`src/rtl/vga_pkg.sv`:
```
// Shared constants and helpers for the banded VGA controller.
// Defaults describe 640x480@60 with a 25.175 MHz pixel clock.
package vga_pkg;

   localparam int VGA_H_ACTIVE = 640;
   localparam int VGA_H_FP     = 16;
   localparam int VGA_H_SYNC   = 96;
   localparam int VGA_H_BP     = 48;
   localparam int VGA_V_ACTIVE = 480;
   localparam int VGA_V_FP     = 10;
   localparam int VGA_V_SYNC   = 2;
   localparam int VGA_V_BP     = 33;
   localparam int VGA_COLOR_W  = 8;

   typedef enum logic {
      MODE_ROWS = 1'b0,
      MODE_COLS = 1'b1
   } band_mode_e;

   // Bit offset of band k inside the packed {R,G,B} colour bus.
   function automatic int band_offset(input int band, input int color_w);
      return band * 3 * color_w;
   endfunction

endpackage

```
`src/rtl/vga_timing_gen.sv`:
```
// Horizontal/vertical counters with sync, blank and active x/y decode.
// Decoded values are registered once (pipeline stage 1); raw counters are also exported.
module vga_timing_gen
   import vga_pkg::*;
#(
   parameter int   H_ACTIVE = VGA_H_ACTIVE,
   parameter int   H_FP     = VGA_H_FP,
   parameter int   H_SYNC   = VGA_H_SYNC,
   parameter int   H_BP     = VGA_H_BP,
   parameter int   V_ACTIVE = VGA_V_ACTIVE,
   parameter int   V_FP     = VGA_V_FP,
   parameter int   V_SYNC   = VGA_V_SYNC,
   parameter int   V_BP     = VGA_V_BP,
   parameter logic SYNC_POL = 1'b0,
   localparam int  H_TOTAL  = H_ACTIVE + H_FP + H_SYNC + H_BP,
   localparam int  V_TOTAL  = V_ACTIVE + V_FP + V_SYNC + V_BP,
   localparam int  HW       = $clog2(H_TOTAL),
   localparam int  VW       = $clog2(V_TOTAL),
   localparam int  XW       = $clog2(H_ACTIVE),
   localparam int  YW       = $clog2(V_ACTIVE)
)(
   input  logic          clk,
   input  logic          rst_n,
   output logic [HW-1:0] h_cnt,
   output logic [VW-1:0] v_cnt,
   output logic          line_end,
   output logic          hs,
   output logic          vs,
   output logic          blank_n,
   output logic          frame_start,
   output logic [XW-1:0] x,
   output logic [YW-1:0] y
);

   logic [HW-1:0] h_q, h_d;
   logic [VW-1:0] v_q, v_d;
   logic          hs_q, hs_d;
   logic          vs_q, vs_d;
   logic          blank_n_q, blank_n_d;
   logic          frame_start_q, frame_start_d;
   logic [XW-1:0] x_q, x_d;
   logic [YW-1:0] y_q, y_d;
   logic          active;

   always_ff @(posedge clk or negedge rst_n) begin
      if (!rst_n) begin
         h_q           <= '0;
         v_q           <= '0;
         hs_q          <= ~SYNC_POL;
         vs_q          <= ~SYNC_POL;
         blank_n_q     <= 1'b0;
         frame_start_q <= 1'b0;
         x_q           <= '0;
         y_q           <= '0;
      end else begin
         h_q           <= h_d;
         v_q           <= v_d;
         hs_q          <= hs_d;
         vs_q          <= vs_d;
         blank_n_q     <= blank_n_d;
         frame_start_q <= frame_start_d;
         x_q           <= x_d;
         y_q           <= y_d;
      end
   end

   always_comb begin
      line_end = (h_q == HW'(H_TOTAL - 1));
      h_d      = line_end ? '0 : h_q + HW'(1);
      v_d      = v_q;
      if (line_end) begin
         v_d = (v_q == VW'(V_TOTAL - 1)) ? '0 : v_q + VW'(1);
      end

      active = (int'(h_q) < H_ACTIVE) && (int'(v_q) < V_ACTIVE);
      hs_d   = ((int'(h_q) >= H_ACTIVE + H_FP) && (int'(h_q) < H_ACTIVE + H_FP + H_SYNC))
               ? SYNC_POL : ~SYNC_POL;
      // VS changes only with v, so its edges line up with h = 0.
      vs_d   = ((int'(v_q) >= V_ACTIVE + V_FP) && (int'(v_q) < V_ACTIVE + V_FP + V_SYNC))
               ? SYNC_POL : ~SYNC_POL;
      blank_n_d     = active;
      frame_start_d = (h_q == '0) && (v_q == '0);
      x_d           = active ? h_q[XW-1:0] : '0;
      y_d           = active ? v_q[YW-1:0] : '0;
   end

   assign h_cnt       = h_q;
   assign v_cnt       = v_q;
   assign hs          = hs_q;
   assign vs          = vs_q;
   assign blank_n     = blank_n_q;
   assign frame_start = frame_start_q;
   assign x           = x_q;
   assign y           = y_q;

endmodule

```
`src/rtl/vga_band_controller.sv`:
```
// Parametrised VGA timing plus NUM_BANDS equal colour bands (stacked rows or side-by-side columns).
// Colours and mode are shadowed once per frame at the start of vertical blanking.
module vga_band_controller
   import vga_pkg::*;
#(
   parameter int   H_ACTIVE  = VGA_H_ACTIVE,
   parameter int   H_FP      = VGA_H_FP,
   parameter int   H_SYNC    = VGA_H_SYNC,
   parameter int   H_BP      = VGA_H_BP,
   parameter int   V_ACTIVE  = VGA_V_ACTIVE,
   parameter int   V_FP      = VGA_V_FP,
   parameter int   V_SYNC    = VGA_V_SYNC,
   parameter int   V_BP      = VGA_V_BP,
   parameter int   NUM_BANDS = 3,
   parameter int   COLOR_W   = VGA_COLOR_W,
   parameter logic SYNC_POL  = 1'b0,
   localparam int  XW        = $clog2(H_ACTIVE),
   localparam int  YW        = $clog2(V_ACTIVE),
   localparam int  RGB_W     = NUM_BANDS * 3 * COLOR_W
)(
   input  logic               iVGA_CLK,
   input  logic               iRST_n,
   input  logic               iMODE,
   input  logic [RGB_W-1:0]   iBAND_RGB,
   output logic               oHS,
   output logic               oVS,
   output logic               oBLANK_n,
   output logic [COLOR_W-1:0] r_data,
   output logic [COLOR_W-1:0] g_data,
   output logic [COLOR_W-1:0] b_data,
   output logic [XW-1:0]      oX,
   output logic [YW-1:0]      oY,
   output logic               oFRAME_START
);

   localparam int H_TOTAL = H_ACTIVE + H_FP + H_SYNC + H_BP;
   localparam int V_TOTAL = V_ACTIVE + V_FP + V_SYNC + V_BP;
   localparam int HW      = $clog2(H_TOTAL);
   localparam int VW      = $clog2(V_TOTAL);
   localparam int AW      = $clog2((H_ACTIVE > V_ACTIVE) ? H_ACTIVE : V_ACTIVE) + 1;
   localparam int BW      = (NUM_BANDS > 1) ? $clog2(NUM_BANDS) : 1;
   localparam int PIX_W   = 3 * COLOR_W;

   logic [HW-1:0]      h_cnt;
   logic [VW-1:0]      v_cnt;
   logic               line_end;
   logic               hs_s1, vs_s1, blank_n_s1, frame_start_s1;
   logic [XW-1:0]      x_s1;
   logic [YW-1:0]      y_s1;

   logic [AW-1:0]      row_acc_q, row_acc_d, row_sum;
   logic [AW-1:0]      col_acc_q, col_acc_d, col_sum;
   logic [BW-1:0]      row_band_q, row_band_d;
   logic [BW-1:0]      col_band_q, col_band_d;
   logic [BW-1:0]      band_s1_q, band_s1_d;
   logic [RGB_W-1:0]   rgb_q, rgb_d;
   band_mode_e         mode_q, mode_d;
   logic               shadow_load;

   logic               hs_q, hs_d, vs_q, vs_d, blank_n_q, blank_n_d;
   logic               frame_start_q, frame_start_d;
   logic [XW-1:0]      x_q, x_d;
   logic [YW-1:0]      y_q, y_d;
   logic [COLOR_W-1:0] r_q, r_d, g_q, g_d, b_q, b_d;
   logic [PIX_W-1:0]   pix;

   vga_timing_gen #(
      .H_ACTIVE (H_ACTIVE), .H_FP (H_FP), .H_SYNC (H_SYNC), .H_BP (H_BP),
      .V_ACTIVE (V_ACTIVE), .V_FP (V_FP), .V_SYNC (V_SYNC), .V_BP (V_BP),
      .SYNC_POL (SYNC_POL)
   ) u_timing (
      .clk         (iVGA_CLK),
      .rst_n       (iRST_n),
      .h_cnt       (h_cnt),
      .v_cnt       (v_cnt),
      .line_end    (line_end),
      .hs          (hs_s1),
      .vs          (vs_s1),
      .blank_n     (blank_n_s1),
      .frame_start (frame_start_s1),
      .x           (x_s1),
      .y           (y_s1)
   );

   always_ff @(posedge iVGA_CLK or negedge iRST_n) begin
      if (!iRST_n) begin
         row_acc_q     <= '0;
         row_band_q    <= '0;
         col_acc_q     <= '0;
         col_band_q    <= '0;
         band_s1_q     <= '0;
         rgb_q         <= '0;
         mode_q        <= MODE_ROWS;
         hs_q          <= ~SYNC_POL;
         vs_q          <= ~SYNC_POL;
         blank_n_q     <= 1'b0;
         frame_start_q <= 1'b0;
         x_q           <= '0;
         y_q           <= '0;
         r_q           <= '0;
         g_q           <= '0;
         b_q           <= '0;
      end else begin
         row_acc_q     <= row_acc_d;
         row_band_q    <= row_band_d;
         col_acc_q     <= col_acc_d;
         col_band_q    <= col_band_d;
         band_s1_q     <= band_s1_d;
         rgb_q         <= rgb_d;
         mode_q        <= mode_d;
         hs_q          <= hs_d;
         vs_q          <= vs_d;
         blank_n_q     <= blank_n_d;
         frame_start_q <= frame_start_d;
         x_q           <= x_d;
         y_q           <= y_d;
         r_q           <= r_d;
         g_q           <= g_d;
         b_q           <= b_d;
      end
   end

   // Bresenham band tracking: acc holds pos*NUM_BANDS mod ACTIVE, band the quotient.
   always_comb begin
      row_sum    = row_acc_q + AW'(NUM_BANDS);
      col_sum    = col_acc_q + AW'(NUM_BANDS);
      row_acc_d  = row_acc_q;
      row_band_d = row_band_q;
      col_acc_d  = col_acc_q;
      col_band_d = col_band_q;
      if (line_end) begin
         col_acc_d  = '0;
         col_band_d = '0;
         if (int'(v_cnt) == V_TOTAL - 1) begin
            row_acc_d  = '0;
            row_band_d = '0;
         end else if (int'(v_cnt) < V_ACTIVE - 1) begin
            if (row_sum >= AW'(V_ACTIVE)) begin
               row_acc_d  = row_sum - AW'(V_ACTIVE);
               row_band_d = row_band_q + BW'(1);
            end else begin
               row_acc_d  = row_sum;
            end
         end
      end else if (int'(h_cnt) < H_ACTIVE - 1) begin
         if (col_sum >= AW'(H_ACTIVE)) begin
            col_acc_d  = col_sum - AW'(H_ACTIVE);
            col_band_d = col_band_q + BW'(1);
         end else begin
            col_acc_d  = col_sum;
         end
      end

      shadow_load = (h_cnt == '0) && (int'(v_cnt) == V_ACTIVE);
      rgb_d       = shadow_load ? iBAND_RGB : rgb_q;
      mode_d      = shadow_load ? band_mode_e'(iMODE) : mode_q;
      band_s1_d   = (mode_q == MODE_COLS) ? col_band_q : row_band_q;
   end

   always_comb begin
      pix = '0;
      for (int k = 0; k < NUM_BANDS; k++) begin
         if (band_s1_q == BW'(k)) begin
            pix = rgb_q[band_offset(k, COLOR_W) +: PIX_W];
         end
      end
      if (!blank_n_s1) begin
         pix = '0;
      end
      r_d           = pix[3*COLOR_W-1 -: COLOR_W];
      g_d           = pix[2*COLOR_W-1 -: COLOR_W];
      b_d           = pix[COLOR_W-1:0];
      hs_d          = hs_s1;
      vs_d          = vs_s1;
      blank_n_d     = blank_n_s1;
      frame_start_d = frame_start_s1;
      x_d           = x_s1;
      y_d           = y_s1;
   end

   assign oHS          = hs_q;
   assign oVS          = vs_q;
   assign oBLANK_n     = blank_n_q;
   assign oFRAME_START = frame_start_q;
   assign oX           = x_q;
   assign oY           = y_q;
   assign r_data       = r_q;
   assign g_data       = g_q;
   assign b_data       = b_q;

endmodule

```
`config.mk`:
```
export PLATFORM = ihp-sg13g2
export DESIGN_NAME = vga_band_controller
export DESIGN_NICKNAME = d
export VERILOG_FILES = /design/src/rtl/vga_pkg.sv /design/src/rtl/vga_timing_gen.sv /design/src/rtl/vga_band_controller.sv
export SDC_FILE = /design/constraint.sdc
export NUM_CORES = 1
export LEC_CHECK = 0
export ABC_AREA = 1
export CORE_MARGIN = 22
export CORE_UTILIZATION = 45
export DETAILED_ROUTE_END_ITERATION = 7
export DONT_BUFFER_PORTS = 1
export PLACE_DENSITY = 0.65
export SETUP_SLACK_MARGIN = 0.2
export SLEW_MARGIN = 20
export SYNTH_ARGS = -nofsm -noshare
export SYNTH_HDL_FRONTEND = slang
export SYNTH_SLANG_ARGS = --single-unit
```
`constraint.sdc`:
```
create_clock -name iVGA_CLK -period 1.4 [get_ports iVGA_CLK]
set_clock_uncertainty 0.05 [all_clocks]
set_input_delay 0.42 -clock iVGA_CLK [delete_from_list [all_inputs] [get_ports iVGA_CLK]]
set_output_delay 0.42 -clock iVGA_CLK [all_outputs]
set_load 0.02 [all_outputs]
```
-- Word level (Yosys, flattened, before mapping)
Cells that the tools add are included.
- flip-flop bits (word level): 191
- latch bits: 0
- RAM bits: 0
- bits in read-only memories: 0
- input port bits: 75
- output and inout port bits: 47
- word-level logic and storage cells: 86
- memories: 0
- add/sub/neg operators: 8
- multiply operators: 0
- div/mod/pow operators: 0
- $lt $le $gt $ge: 10
- eq/ne operators: 6
- shifts and indexed selects: 0
- muxes and demuxes: 23
- bitwise operators: 0
- reduce and logical (&&, ||, !) cells: 15
- operators by type and width (kind ; count):
    two-way mux 24 bit ; 4
    two-way mux 11 bit ; 6
    equality test 10 bit (second input constant) ; 4
    less-than comparator 10 bit (second input constant) ; 3
    less-than comparator 10 x 9 -> 1 bit (second input constant) ; 3
    two-way mux 10 bit ; 3
    adder 11 x 2 -> 11 bit (second input constant) ; 2
    adder 10 x 1 -> 10 bit (second input constant) ; 2
    logical NOT 10 bit ; 2
    two-way mux 2 bit ; 7
    >= comparator 11 x 10 -> 1 bit (second input constant) ; 1
    >= comparator 11 x 9 -> 1 bit (second input constant) ; 1
    subtractor 11 x 10 -> 11 bit (second input constant) ; 1
    subtractor 11 x 9 -> 11 bit (second input constant) ; 1
    >= comparator 10 bit (second input constant) ; 1
    >= comparator 10 x 9 -> 1 bit (second input constant) ; 1
    two-way mux 9 bit ; 1
    nonzero test 2 bit ; 4
    logical AND 1 bit ; 5
    adder 2 x 1 -> 2 bit (second input constant) ; 2
    AND reduction 2 bit ; 2
    AND reduction 3 bit ; 1
    equality test 2 x 1 -> 1 bit (second input constant) ; 1
    equality test 2 bit (second input constant) ; 1
    2 further kinds ; 3

-- Logic depth before layout (Yosys ltp)
Gate-level depths: netlist of run 1.
- word-level depth: 5
- mapped depth: 15
- gate-level depth less buffers: 15

-- Modules after synthesis
Synthesis of run 1 repeated with hierarchy kept, for this count alone.
- cell total of the unflattened synthesis: 693
- area total of the unflattened synthesis: 14327.3 µm²
- modules (own cells, without submodules) (module ; instances ; cells each ; area an instance (µm²) ; seq. area each (µm²)):
    vga_band_controller ; 1 ; 513 ; 11095.9 ; 7250.3
    vga_timing_gen ; 1 ; 180 ; 3231.4 ; 2106.5

-- Worst setup path after synthesis of run 1
Ideal clock, no wire load.
- path kind: flip-flop to flip-flop
- start point: register u_timing.h_q[1], in the netlist u_timing.h_cnt[1]
- end point: register row_acc_q[4]
- setup time: 0.138 ns
- arrival time: 1.264 ns
- required time: 1.212 ns
- path slack: -0.052 ns
- cell stages (with the launch flop): 11
- path buffers: 2
- period minus slack after synthesis: 1.452 ns
- cell sequence: dfrbpq_1 > nand2_2 > nor3_2 > nand2_2 > nor4_2 > buf_8 > nand3_1 > buf_4 > nor2_2 > nand2_1 > a221oi_1
- word-level cells in the longest chain between the ends: 2
- RTL lines (what ; line ; source):
    start: declaration ; vga_timing_gen.sv:35 ; logic [HW-1:0] h_q, h_d;
    start signal: assignment ; vga_timing_gen.sv:47 ; h_q <= '0;
    start signal: assignment ; vga_timing_gen.sv:56 ; h_q <= h_d;
    equality test 10 bit ; vga_timing_gen.sv:68 ; line_end = (h_q == HW'(H_TOTAL - 1));
    AND reduction 2 bit (no source line) ; -- ;
    end signal: assignment ; vga_band_controller.sv:104 ; row_acc_q <= row_acc_d;
    end: declaration ; vga_band_controller.sv:51 ; logic [AW-1:0] row_acc_q, row_acc_d, row_sum;
Every way passes these cells.
A chain may end at the register's enable or synchronous reset.

-- Worst setup path after layout of run 1
- start point: register row_acc_q[1]
- end point: register row_band_q[0]
- word-level cells in the longest chain between the ends: 4
- RTL lines (what ; line ; source):
    adder 11 x 2 -> 11 bit ; vga_band_controller.sv:125 ; row_sum = row_acc_q + AW'(NUM_BANDS);
    >= comparator 11 x 9 -> 1 bit ; vga_band_controller.sv:138 ; if (row_sum >= AW'(V_ACTIVE)) begin
    nonzero test 2 bit (no source line) ; -- ;
    AND reduction 3 bit (no source line) ; -- ;
    end signal: assignment ; vga_band_controller.sv:105 ; row_band_q <= row_band_d;
    end: declaration ; vga_band_controller.sv:53 ; logic [BW-1:0] row_band_q, row_band_d;
Every way passes these cells.

==> results.sh, run 1 <==
export IMPL_timing_final_ws_setup_ns=-0.173
export IMPL_place_area_um2=14800
export IMPL_total_power_mw=12.4
export IMPL_final_common_cell="dfrbpq_1"
export IMPL_drive_above_1_share=0.253
export IMPL_p_sw_frac=0.132
export IMPL_p_per_area_nw_per_um2=678
export IMPL_ys_ff_latch=191
export IMPL_cp_required_ns=1.58
export IMPL_dp_hpwl_mm=17.9
export IMPL_p_leak_nw=943
export IMPL_netlist_instances=653
export IMPL_overflow=0
export IMPL_syn_to_final_growth_pct=30.0
export IMPL_drv_slew=0
export IMPL_nWellTaps=0
export IMPL_startpoint_type="register"
export IMPL_layout_nets=959
export IMPL_rsz0062_at_grt="yes"
export IMPL_path_common_cell="nand2_2"
export IMPL_drt_iter0_drc=250
export IMPL_dieArea_um2=48700
export IMPL_rows=46
export IMPL_drcViolationCount=0
export IMPL_cts_buffers=49
export IMPL_htreeDepth=5
export IMPL_critical_path_endpoint_type="register"
export IMPL_totalWireLength_mm=26.8
export IMPL_first_global_vias=5573
export IMPL_setup_viol=14
export IMPL_cts_root_buffer="buf_8"
export IMPL_die_y_um=221
export IMPL_initial_core_util=0.458
export IMPL_synth_fp_nets=728
export IMPL_combPwrFrac=0
export IMPL_gp_congestion=0.536
export IMPL_synth_area_um2=14100
export IMPL_vias=5440
export IMPL_pwr_share_seq=0.592
export IMPL_p_sw_mw=1.64
export IMPL_seq_area_frac_synth=0.666
export IMPL_synth_distinct_cells=32
export IMPL_slowest_delay_ns=0.17
export IMPL_grt_max_degree=192
export IMPL_grt_pass1_wl_mm=39.7
export IMPL_holdWs_ns=0.116
export IMPL_cts_tree="built"
export IMPL_cp_cell_sequence="or2_2 > nand2_2 > nor3_2 > nand2_2 > nor2b_2 > nand2_2 > xnor2_1 > nand3_1 > buf_1 > o21ai_1 > buf_2 > nand2_2 > o21ai_1"
export IMPL_status="finished with violations"
export IMPL_final_cell_mix="184 x dfrbpq_1, 129 x buf_1, 73 x mux2_1, 59 x nand2_1, 49 x buf_8"
export IMPL_clkTransAtPathRegs_ns=0.03
export IMPL_finalHoldViolCount=0
export IMPL_vdd_drop_max_v=0.00561
export IMPL_grt_usage=0.0712
export IMPL_max_cap_viol_count=0
export IMPL_hold_class="in -> reg"
export IMPL_fmax_mhz=636
export IMPL_firstDrtPassIters=5
export IMPL_ys_flop_type="dfrbpq_1"
export IMPL_cp_slowest_cell="dfrbpq_1"
export IMPL_coreArea_um2=30700
export IMPL_ant_nets=0
export IMPL_clk_latency_ns=0.38
export IMPL_critPathKind="reg -> reg"
export IMPL_clkPwrFrac=0.408
export IMPL_clock_sinks=191
export IMPL_period_minus_slack_ns=1.57
export IMPL_die_width_um=221
export IMPL_antenna_found_initial=0
export IMPL_wl_per_cell_um=30.3
export IMPL_max_slew_worst_pin_slew_ns=0.357
export IMPL_place_inst=745
export IMPL_fin_cells=886
export IMPL_n_antenna_cell=0
export IMPL_io_buffer_count=0
export IMPL_slew_headroom=0.858
export IMPL_cp_arrival_ns=1.75
export IMPL_drv_fanout=1
export IMPL_yosysWarnings=1
export IMPL_violations="fanout limit, setup timing"
export IMPL_place_ws_ns=-0.0793
export IMPL_via_per_inst=6.14
export IMPL_postSynthAreaPerCell_um2=21.5
export IMPL_finalCritPeriodShare=1.12
export IMPL_power_internal_mw=10.7
export IMPL_io_pins=122
export IMPL_cp_max_fo=4
export IMPL_design_area_um2=18300
export IMPL_cts_path_max_buffers=3
final cells by class:
type,count,area (um2)
fill,1435,12400
sequential,191,9370
multi-input combinational,378,4400
timing repair buffer,203,2590
clock buffer,52,1530
inverter,61,388
clock inverter,1,5.44
sequential cells by signal, indices dropped and copies added (netlist names), 10 cells and up:
register and flops:
rgb_q 72, row_acc_q 11, u_timing.h_cnt 10, oX 10, u_timing.x 10, col_acc_q 11, u_timing.v_cnt 10
synth_stat cells (all sizes together) (4+ instances only):
library cell,instances,area (um2)
dfrbpq,191,9360
nand2,83,624
mux2,73,1320
inv,61,337
nor2,47,348
a21oi,36,327
o21ai,24,218
a22oi,23,250
buf,23,220
nor3,20,218
nand3,17,154
xnor2,14,203
nand2b,7,63.5
nor2b,7,67.1
a221oi,6,87.1
nand4,6,65.3
nor4,6,76.2
xor2,4,58.1
worst max-delay path: cells and delay by family, from the launching register on:
kind	cells	cell delay, ns
xor+xnor	1	0.11
simple gates	8	0.74
buf+inv	2	0.23
compound gates	2	0.14
flops	1	0.17
final timing paths:
check                         startpoint       endpoint  slack, ns  cells after the start
max                         row_acc_q[1]  row_band_q[0]      -0.17                     13
min reg2reg                u_timing.y[0]          oY[0]       0.14                      0
max in group asynchronous         iRST_n   col_acc_q[3]       0.96                      0
min in group asynchronous         iRST_n  col_acc_q[10]       0.14                      0
max reg2reg                 row_acc_q[1]  row_band_q[0]      -0.17                     13
min                        iBAND_RGB[29]      rgb_q[29]       0.12                      1
power by group through the flow:
stage,clock network (mW),registers [mW],logic (mW)
2_1_floorplan,0,7.40,0.0000632
3_3_place_gp,0,7.39,0.0000698
3_5_place_dp,0,7.39,0.0000698
4_1_cts,5.11,7.33,0.000106
5_1_grt,5.35,7.32,0.000122
6_report,5.06,7.33,0.000122
metal layers:
metal / wire length, um / GRT usage / vias to the layer above / part of all wire
Metal1: - / - / 2815 / -
Metal2: 14800 / 0.183 / 2525 / 0.55
Metal3: 11400 / 0.110 / 100 / 0.42
Metal4: 609 / 0.000458 / 0 / 0.023
Metal5: 0 / 0 / - / 0
per-stage QoR:
stage	TNS, ns	utilization
after floorplan	-0.0493	-
after global placement	-0.138	0.482
after detailed placement	-1.47	0.482
after CTS	-0.272	0.572
after global routing	-10.64	0.595
final	-1.05	0.595
cell families after synthesis:
family,after synthesis,synth area share
simple gates,197,0.118
flops,191,0.666
compound gates,90,0.0636
buf+inv,84,0.0396
mux,73,0.0942
xor+xnor,18,0.0186
timing repair:
action | in CTS | in global routing
resized for setup | 123 | 59
endpoints found under the setup margin | 115 | 129
setup buffers | 39 | 49
pin swaps | 29 | 47
hold buffers | 0 | 0
No activity file was read; power rests on OpenSTA's default activity.
==> run 2: changes to the inputs <==
- CORE_UTILIZATION: 45 -> 30
- PLACE_DENSITY: 0.65 -> default
- TNS_END_PERCENT: default -> 1
==> results.sh, run 2 (same netlist as run 1, synthesis figures left out) <==
export IMPL_status="finished with violations"
export IMPL_violations="fanout limit, setup timing"
export IMPL_fin_cells=794
export IMPL_totalWireLength_mm=25.7
export IMPL_n_antenna_cell=0
export IMPL_drcViolationCount=0
export IMPL_layout_nets=870
export IMPL_critPathKind="reg -> reg"
export IMPL_use_metal2=0.120
export IMPL_io_buffer_count=0
export IMPL_finalCritPeriodShare=1.03
export IMPL_firstDrtPassIters=4
export IMPL_top_regs="rgb_q (72), col_acc_q (11), row_acc_q (11)"
export IMPL_initial_core_util=0.302
export IMPL_place_area_um2=14700
export IMPL_first_global_vias=5456
export IMPL_place_inst=732
export IMPL_holdWs_ns=0.115
export IMPL_coreArea_um2=46500
export IMPL_cts_tree="built"
export IMPL_rsz0062_at_grt="yes"
export IMPL_clkTransAtPathRegs_ns=0.03
export IMPL_clk_latency_ns=0.37
export IMPL_critical_path_buf_inv_count=9
export IMPL_die_width_um=260
export IMPL_cp_cell_sequence="nor2_2 > nor2_2 > nand3_1 > buf_1 > buf_1 > buf_1 > buf_1 > buf_1 > buf_1 > buf_1 > buf_1 > buf_2 > nand2b_1 > a221oi_1"
export IMPL_die_y_um=260
export IMPL_regMostFlops="rgb_q"
export IMPL_pwr_share_seq=0.591
export IMPL_cts_path_max_buffers=3
export IMPL_drv_fanout=1
export IMPL_p_sw_mw=1.67
export IMPL_htreeDepth=5
export IMPL_syn_to_final_growth_pct=21.1
export IMPL_combPwrFrac=0
export IMPL_cp_slowest_cell="dfrbpq_2"
export IMPL_via_per_inst=6.42
export IMPL_multi_input_area_um2=4310
export IMPL_grt_busiest_layer="Metal2"
export IMPL_rrSetupSlack_ns=-0.04
export IMPL_clock_sinks=191
export IMPL_final_util=0.366
export IMPL_slowest_delay_ns=0.19
export IMPL_antenna_found_initial=0
export IMPL_cts_root_buffer="buf_8"
export IMPL_finalHoldViolCount=0
export IMPL_cp_arrival_ns=1.62
export IMPL_nFillCells=2777
export IMPL_p_leak_nw=1980
export IMPL_gp_congestion=0.577
export IMPL_nWellTaps=0
export IMPL_rows=57
export IMPL_startpoint_type="register"
export IMPL_r2r_start="col_acc_q[1]"
export IMPL_final_cell_mix="182 x dfrbpq_1, 73 x mux2_1, 68 x buf_1, 64 x nand2_1, 48 x inv_1"
export IMPL_timing_final_ws_setup_ns=-0.0381
export IMPL_final_common_cell="dfrbpq_1"
export IMPL_period_minus_slack_ns=1.44
export IMPL_vdd_drop_max_v=0.00884
export IMPL_metal4_usage=0
export IMPL_path_delay_family="buffers and inverters"
export IMPL_cts_buffers=49
export IMPL_p_sw_frac=0.135
export IMPL_cts_hold_buf=0
export IMPL_r2r_cells=14
export IMPL_dieArea_um2=67800
export IMPL_largest_reg_flops=72
export IMPL_critical_path_endpoint_type="register"
export IMPL_seqCellArea_um2=9370
export IMPL_drt_iter0_drc=247
export IMPL_path_common_cell="buf_1"
export IMPL_grtUsagemetal3=0.0820
export IMPL_ant_nets=0
export IMPL_drive_above_1_share=0.210
export IMPL_power_internal_mw=10.7
export IMPL_hold_class="in -> async"
export IMPL_grt_usage=0.0494
export IMPL_setup_viol=4
export IMPL_wl_per_cell_um=32.4
export IMPL_io_pins=122
export IMPL_grt_pass1_wl_mm=38.7
export IMPL_cp_max_fo=3
export IMPL_slew_headroom=0.900
export IMPL_fin_tns_setup_ns=-0.0680
export IMPL_vias=5097
export IMPL_drv_slew=0
export IMPL_max_cap_viol_count=0
export IMPL_grt_max_degree=192
export IMPL_fmax_mhz=695
export IMPL_reg2reg_to="col_acc_q[5]"
export IMPL_p_per_area_nw_per_um2=728
export IMPL_design_area_um2=17000
export IMPL_cp_required_ns=1.58
export IMPL_clkPwrFrac=0.409
export IMPL_max_slew_worst_pin_slew_ns=0.251
export IMPL_dp_hpwl_mm=18.2
export IMPL_overflow=0
run 2: cell count changes in the layout (fill, tap and decap cells not counted), moves of 5 or more:
cell / change
inv_2: -5
a21oi_1: +5
inv_1: +7
buf_8: -9
buf_16: -8
nor2_2: -10
nand2_2: -5
buf_2: -13
nand2_1: +5
buf_1: -61
nor2_1: +10
a21oi_2: -5
run 2: layout make-up:
class / instances / share of cell area
inverters: 61 / 0.0216
repair buffers: 114 / 0.0857
clock buffers: 49 / 0.0884
multi-input cells: 378 / 0.253
clock inverters: 1 / 0.000320
flip-flops and latches: 191 / 0.551
run 2: metal layers:
metal   routed length (um)  part of all wire  vias to the layer above
Metal3               11800              0.46                       65
Metal4                 287             0.011                        0
Metal5                   0                 0                        -
Metal1                   -                 -                     2651
Metal2               13600              0.53                     2381
run 2: power groups by stage:
stage | combinational, mW | clock (mW) | sequential [mW]
floorplan | 0.0000577 | 0 | 7.39
global placement | 0.0000708 | 0 | 7.39
detailed placement | 0.0000708 | 0 | 7.39
CTS | 0.0000916 | 5.13 | 7.32
global route | 0.0000935 | 5.36 | 7.32
finish | 0.0000935 | 5.06 | 7.33
run 2: worst max path at each step:
stage | startpoint | to | depth (start not counted)
after detailed placement | row_acc_q[1] | row_band_q[0] | 11
after floorplan | u_timing.h_cnt[1] | row_acc_q[4] | 10
after global routing | row_acc_q[0] | row_band_q[1] | 12
final | col_acc_q[1] | col_acc_q[5] | 14
after CTS | row_acc_q[0] | row_acc_q[7] | 13
after global placement | u_timing.v_cnt[8] | rgb_q[43] | 8
run 2: stage by stage:
| step | power [mW] | setup slack (ns) |
|---|---|---|
| 6_report | 12.4 | -0.0381 |
| 5_1_grt | 12.7 | -0.160 |
| 4_1_cts | 12.5 | 0.00553 |
| 3_5_place_dp | 7.39 | -0.0321 |
| 3_3_place_gp | 7.39 | 0.00528 |
| 2_1_floorplan | 7.39 | -0.0517 |
run 2: worst reg2reg max path, stage by stage (launching register included):
cell	delay, ns
dfrbpq_2	0.19
nor2_2	0.05
nor2_2	0.07
nand3_1	0.12
buf_1	0.10
buf_1	0.07
buf_1	0.06
buf_1	0.06
buf_1	0.06
buf_1	0.07
buf_1	0.07
buf_1	0.06
buf_2	0.08
nand2b_1	0.09
a221oi_1	0.12
run 2: timing repair:
item	CTS	global route
pin swaps	26	17
setup buffers	11	1
gates resized for setup	90	20
endpoints found under the setup margin	113	121
==> run 3: changes to the inputs <==
- PLACE_DENSITY: default -> 0.54
==> results.sh, run 3 (same netlist as run 1, synthesis figures left out) <==
export IMPL_clk_latency_ns=0.38
export IMPL_place_area_um2=14900
export IMPL_rsz0062_at_grt="yes"
export IMPL_fin_tns_setup_ns=0
export IMPL_via_per_inst=6.13
export IMPL_p_per_area_nw_per_um2=720
export IMPL_fmax_mhz=716
export IMPL_startpoint_type="register"
export IMPL_place_ws_ns=-0.241
export IMPL_design_area_um2=17200
export IMPL_critPathKind="reg -> reg"
export IMPL_top_regs="rgb_q (72), col_acc_q (11), row_acc_q (11)"
export IMPL_final_common_cell="dfrbpq_1"
export IMPL_violations="fanout limit"
export IMPL_antenna_found_initial=0
export IMPL_cp_slowest_cell="dfrbpq_1"
export IMPL_cp_cell_sequence="inv_2 > nor3_2 > nand4_1 > buf_2 > nor3_2 > xnor2_1 > nand2_2 > nand2_2 > nand2_1 > nand2_1 > nand2_1 > nand2_1 > nand2_1"
export IMPL_cts_path_max_buffers=3
export IMPL_multi_input_area_um2=4330
export IMPL_clkPwrFrac=0.407
export IMPL_cts_root_buffer="buf_8"
export IMPL_combPwrFrac=0
export IMPL_dp_hpwl_mm=18.2
export IMPL_syn_to_final_growth_pct=22.2
export IMPL_drive_above_1_share=0.202
export IMPL_period_minus_slack_ns=1.40
export IMPL_cp_arrival_ns=1.59
export IMPL_vdd_drop_max_v=0.00695
export IMPL_final_cell_mix="184 x dfrbpq_1, 81 x buf_1, 73 x mux2_1, 70 x nand2_1, 51 x inv_1"
export IMPL_grt_max_degree=192
export IMPL_rows=57
export IMPL_timing_final_ws_setup_ns=0.00355
export IMPL_largest_reg_flops=72
export IMPL_place_inst=748
export IMPL_wl_per_cell_um=31.7
export IMPL_finalHoldViolCount=0
export IMPL_die_y_um=260
export IMPL_cts_hold_buf=0
export IMPL_slowest_delay_ns=0.19
export IMPL_gp_congestion=0.555
export IMPL_regMostFlops="rgb_q"
export IMPL_first_global_vias=5449
export IMPL_overflow=0
export IMPL_io_buffer_count=0
export IMPL_max_slew_worst_pin_slew_ns=0.350
export IMPL_htreeDepth=5
export IMPL_seqCellArea_um2=9370
export IMPL_power_internal_mw=10.7
export IMPL_grt_usage=0.0495
export IMPL_io_pins=122
export IMPL_initial_core_util=0.302
export IMPL_nFillCells=2798
export IMPL_finalCritPeriodShare=0.997
export IMPL_die_width_um=260
export IMPL_slew_headroom=0.860
export IMPL_n_antenna_cell=0
export IMPL_p_sw_frac=0.133
export IMPL_setup_viol=0
export IMPL_vias=4920
export IMPL_ant_nets=0
export IMPL_total_power_mw=12.4
export IMPL_clkTransAtPathRegs_ns=0.03
export IMPL_holdWs_ns=0.127
export IMPL_p_leak_nw=1970
export IMPL_critical_path_endpoint_type="register"
export IMPL_pwr_share_seq=0.593
export IMPL_fin_cells=802
export IMPL_dieArea_um2=67800
export IMPL_status="finished with violations"
export IMPL_p_sw_mw=1.65
export IMPL_path_common_cell="nand2_1"
export IMPL_drcViolationCount=0
export IMPL_cts_tree="built"
export IMPL_drv_fanout=1
export IMPL_firstDrtPassIters=4
export IMPL_cp_max_fo=5
export IMPL_layout_nets=878
export IMPL_grt_pass1_wl_mm=38.4
export IMPL_final_util=0.369
export IMPL_totalWireLength_mm=25.4
export IMPL_cts_buffers=49
export IMPL_max_cap_viol_count=0
export IMPL_cp_required_ns=1.59
export IMPL_hold_class="in -> reg"
export IMPL_nWellTaps=0
export IMPL_drv_slew=0
export IMPL_coreArea_um2=46500
export IMPL_clock_sinks=191
export IMPL_drt_iter0_drc=201
-- run 3: worst max-delay path, delay by kind of cell (launching register included) --
| kind | cells | cell delay (ns) |
|---|---|---|
| buffers and inverters | 2 | 0.16 |
| DFF | 1 | 0.19 |
| xor gates and xnor gates | 1 | 0.14 |
| and+or+nand+nor | 10 | 0.72 |
-- run 3: path summary, 6_finish.rpt --
| path | cells after the start | to | start | slack [ns] |
|---|---|---|---|---|
| hold reg to reg | 0 | oHS | u_timing.hs | 0.14 |
| min in group asynchronous | 0 | col_acc_q[4] | iRST_n | 0.16 |
| setup / recovery | 13 | col_acc_q[8] | col_acc_q[3] | 0.004 |
| setup reg to reg | 13 | col_acc_q[8] | col_acc_q[3] | 0.004 |
| hold / removal | 1 | rgb_q[51] | iBAND_RGB[51] | 0.13 |
| max in group asynchronous | 0 | b_data[6] | iRST_n | 0.91 |
-- run 3: cell type report --
type | count | share of cell area
clock buffer | 49 | 0.0876
clock inverter | 1 | 0.000317
inverter | 61 | 0.0207
multi-input combinational | 378 | 0.252
sequential | 191 | 0.545
timing repair buffer | 122 | 0.0941
-- run 3: per-layer routing --
| layer | vias to the layer above | global-route usage | routed length (um) |
|---|---|---|---|
| Metal1 | 2665 | - | - |
| Metal2 | 2230 | 0.116 | 13100 |
| Metal3 | 25 | 0.0854 | 12200 |
| Metal4 | 0 | 0 | 150 |
| Metal5 | - | 0 | 0 |
-- run 3: timing repair --
| item | CTS | global route |
|---|---|---|
| resized for setup | 73 | 35 |
| setup buffers | 0 | 4 |
| endpoints found under the setup margin | 111 | 123 |
| pin swaps | 24 | 23 |
-- run 3: power groups by stage --
stage               clock network [mW]  registers, mW  logic, mW
floorplan                            0           7.39  0.0000577
global placement                     0           7.39  0.0000725
detailed placement                   0           7.39  0.0000727
CTS                               5.15           7.33  0.0000896
global route                      5.37           7.32  0.0000983
finish                            5.04           7.33  0.0000983
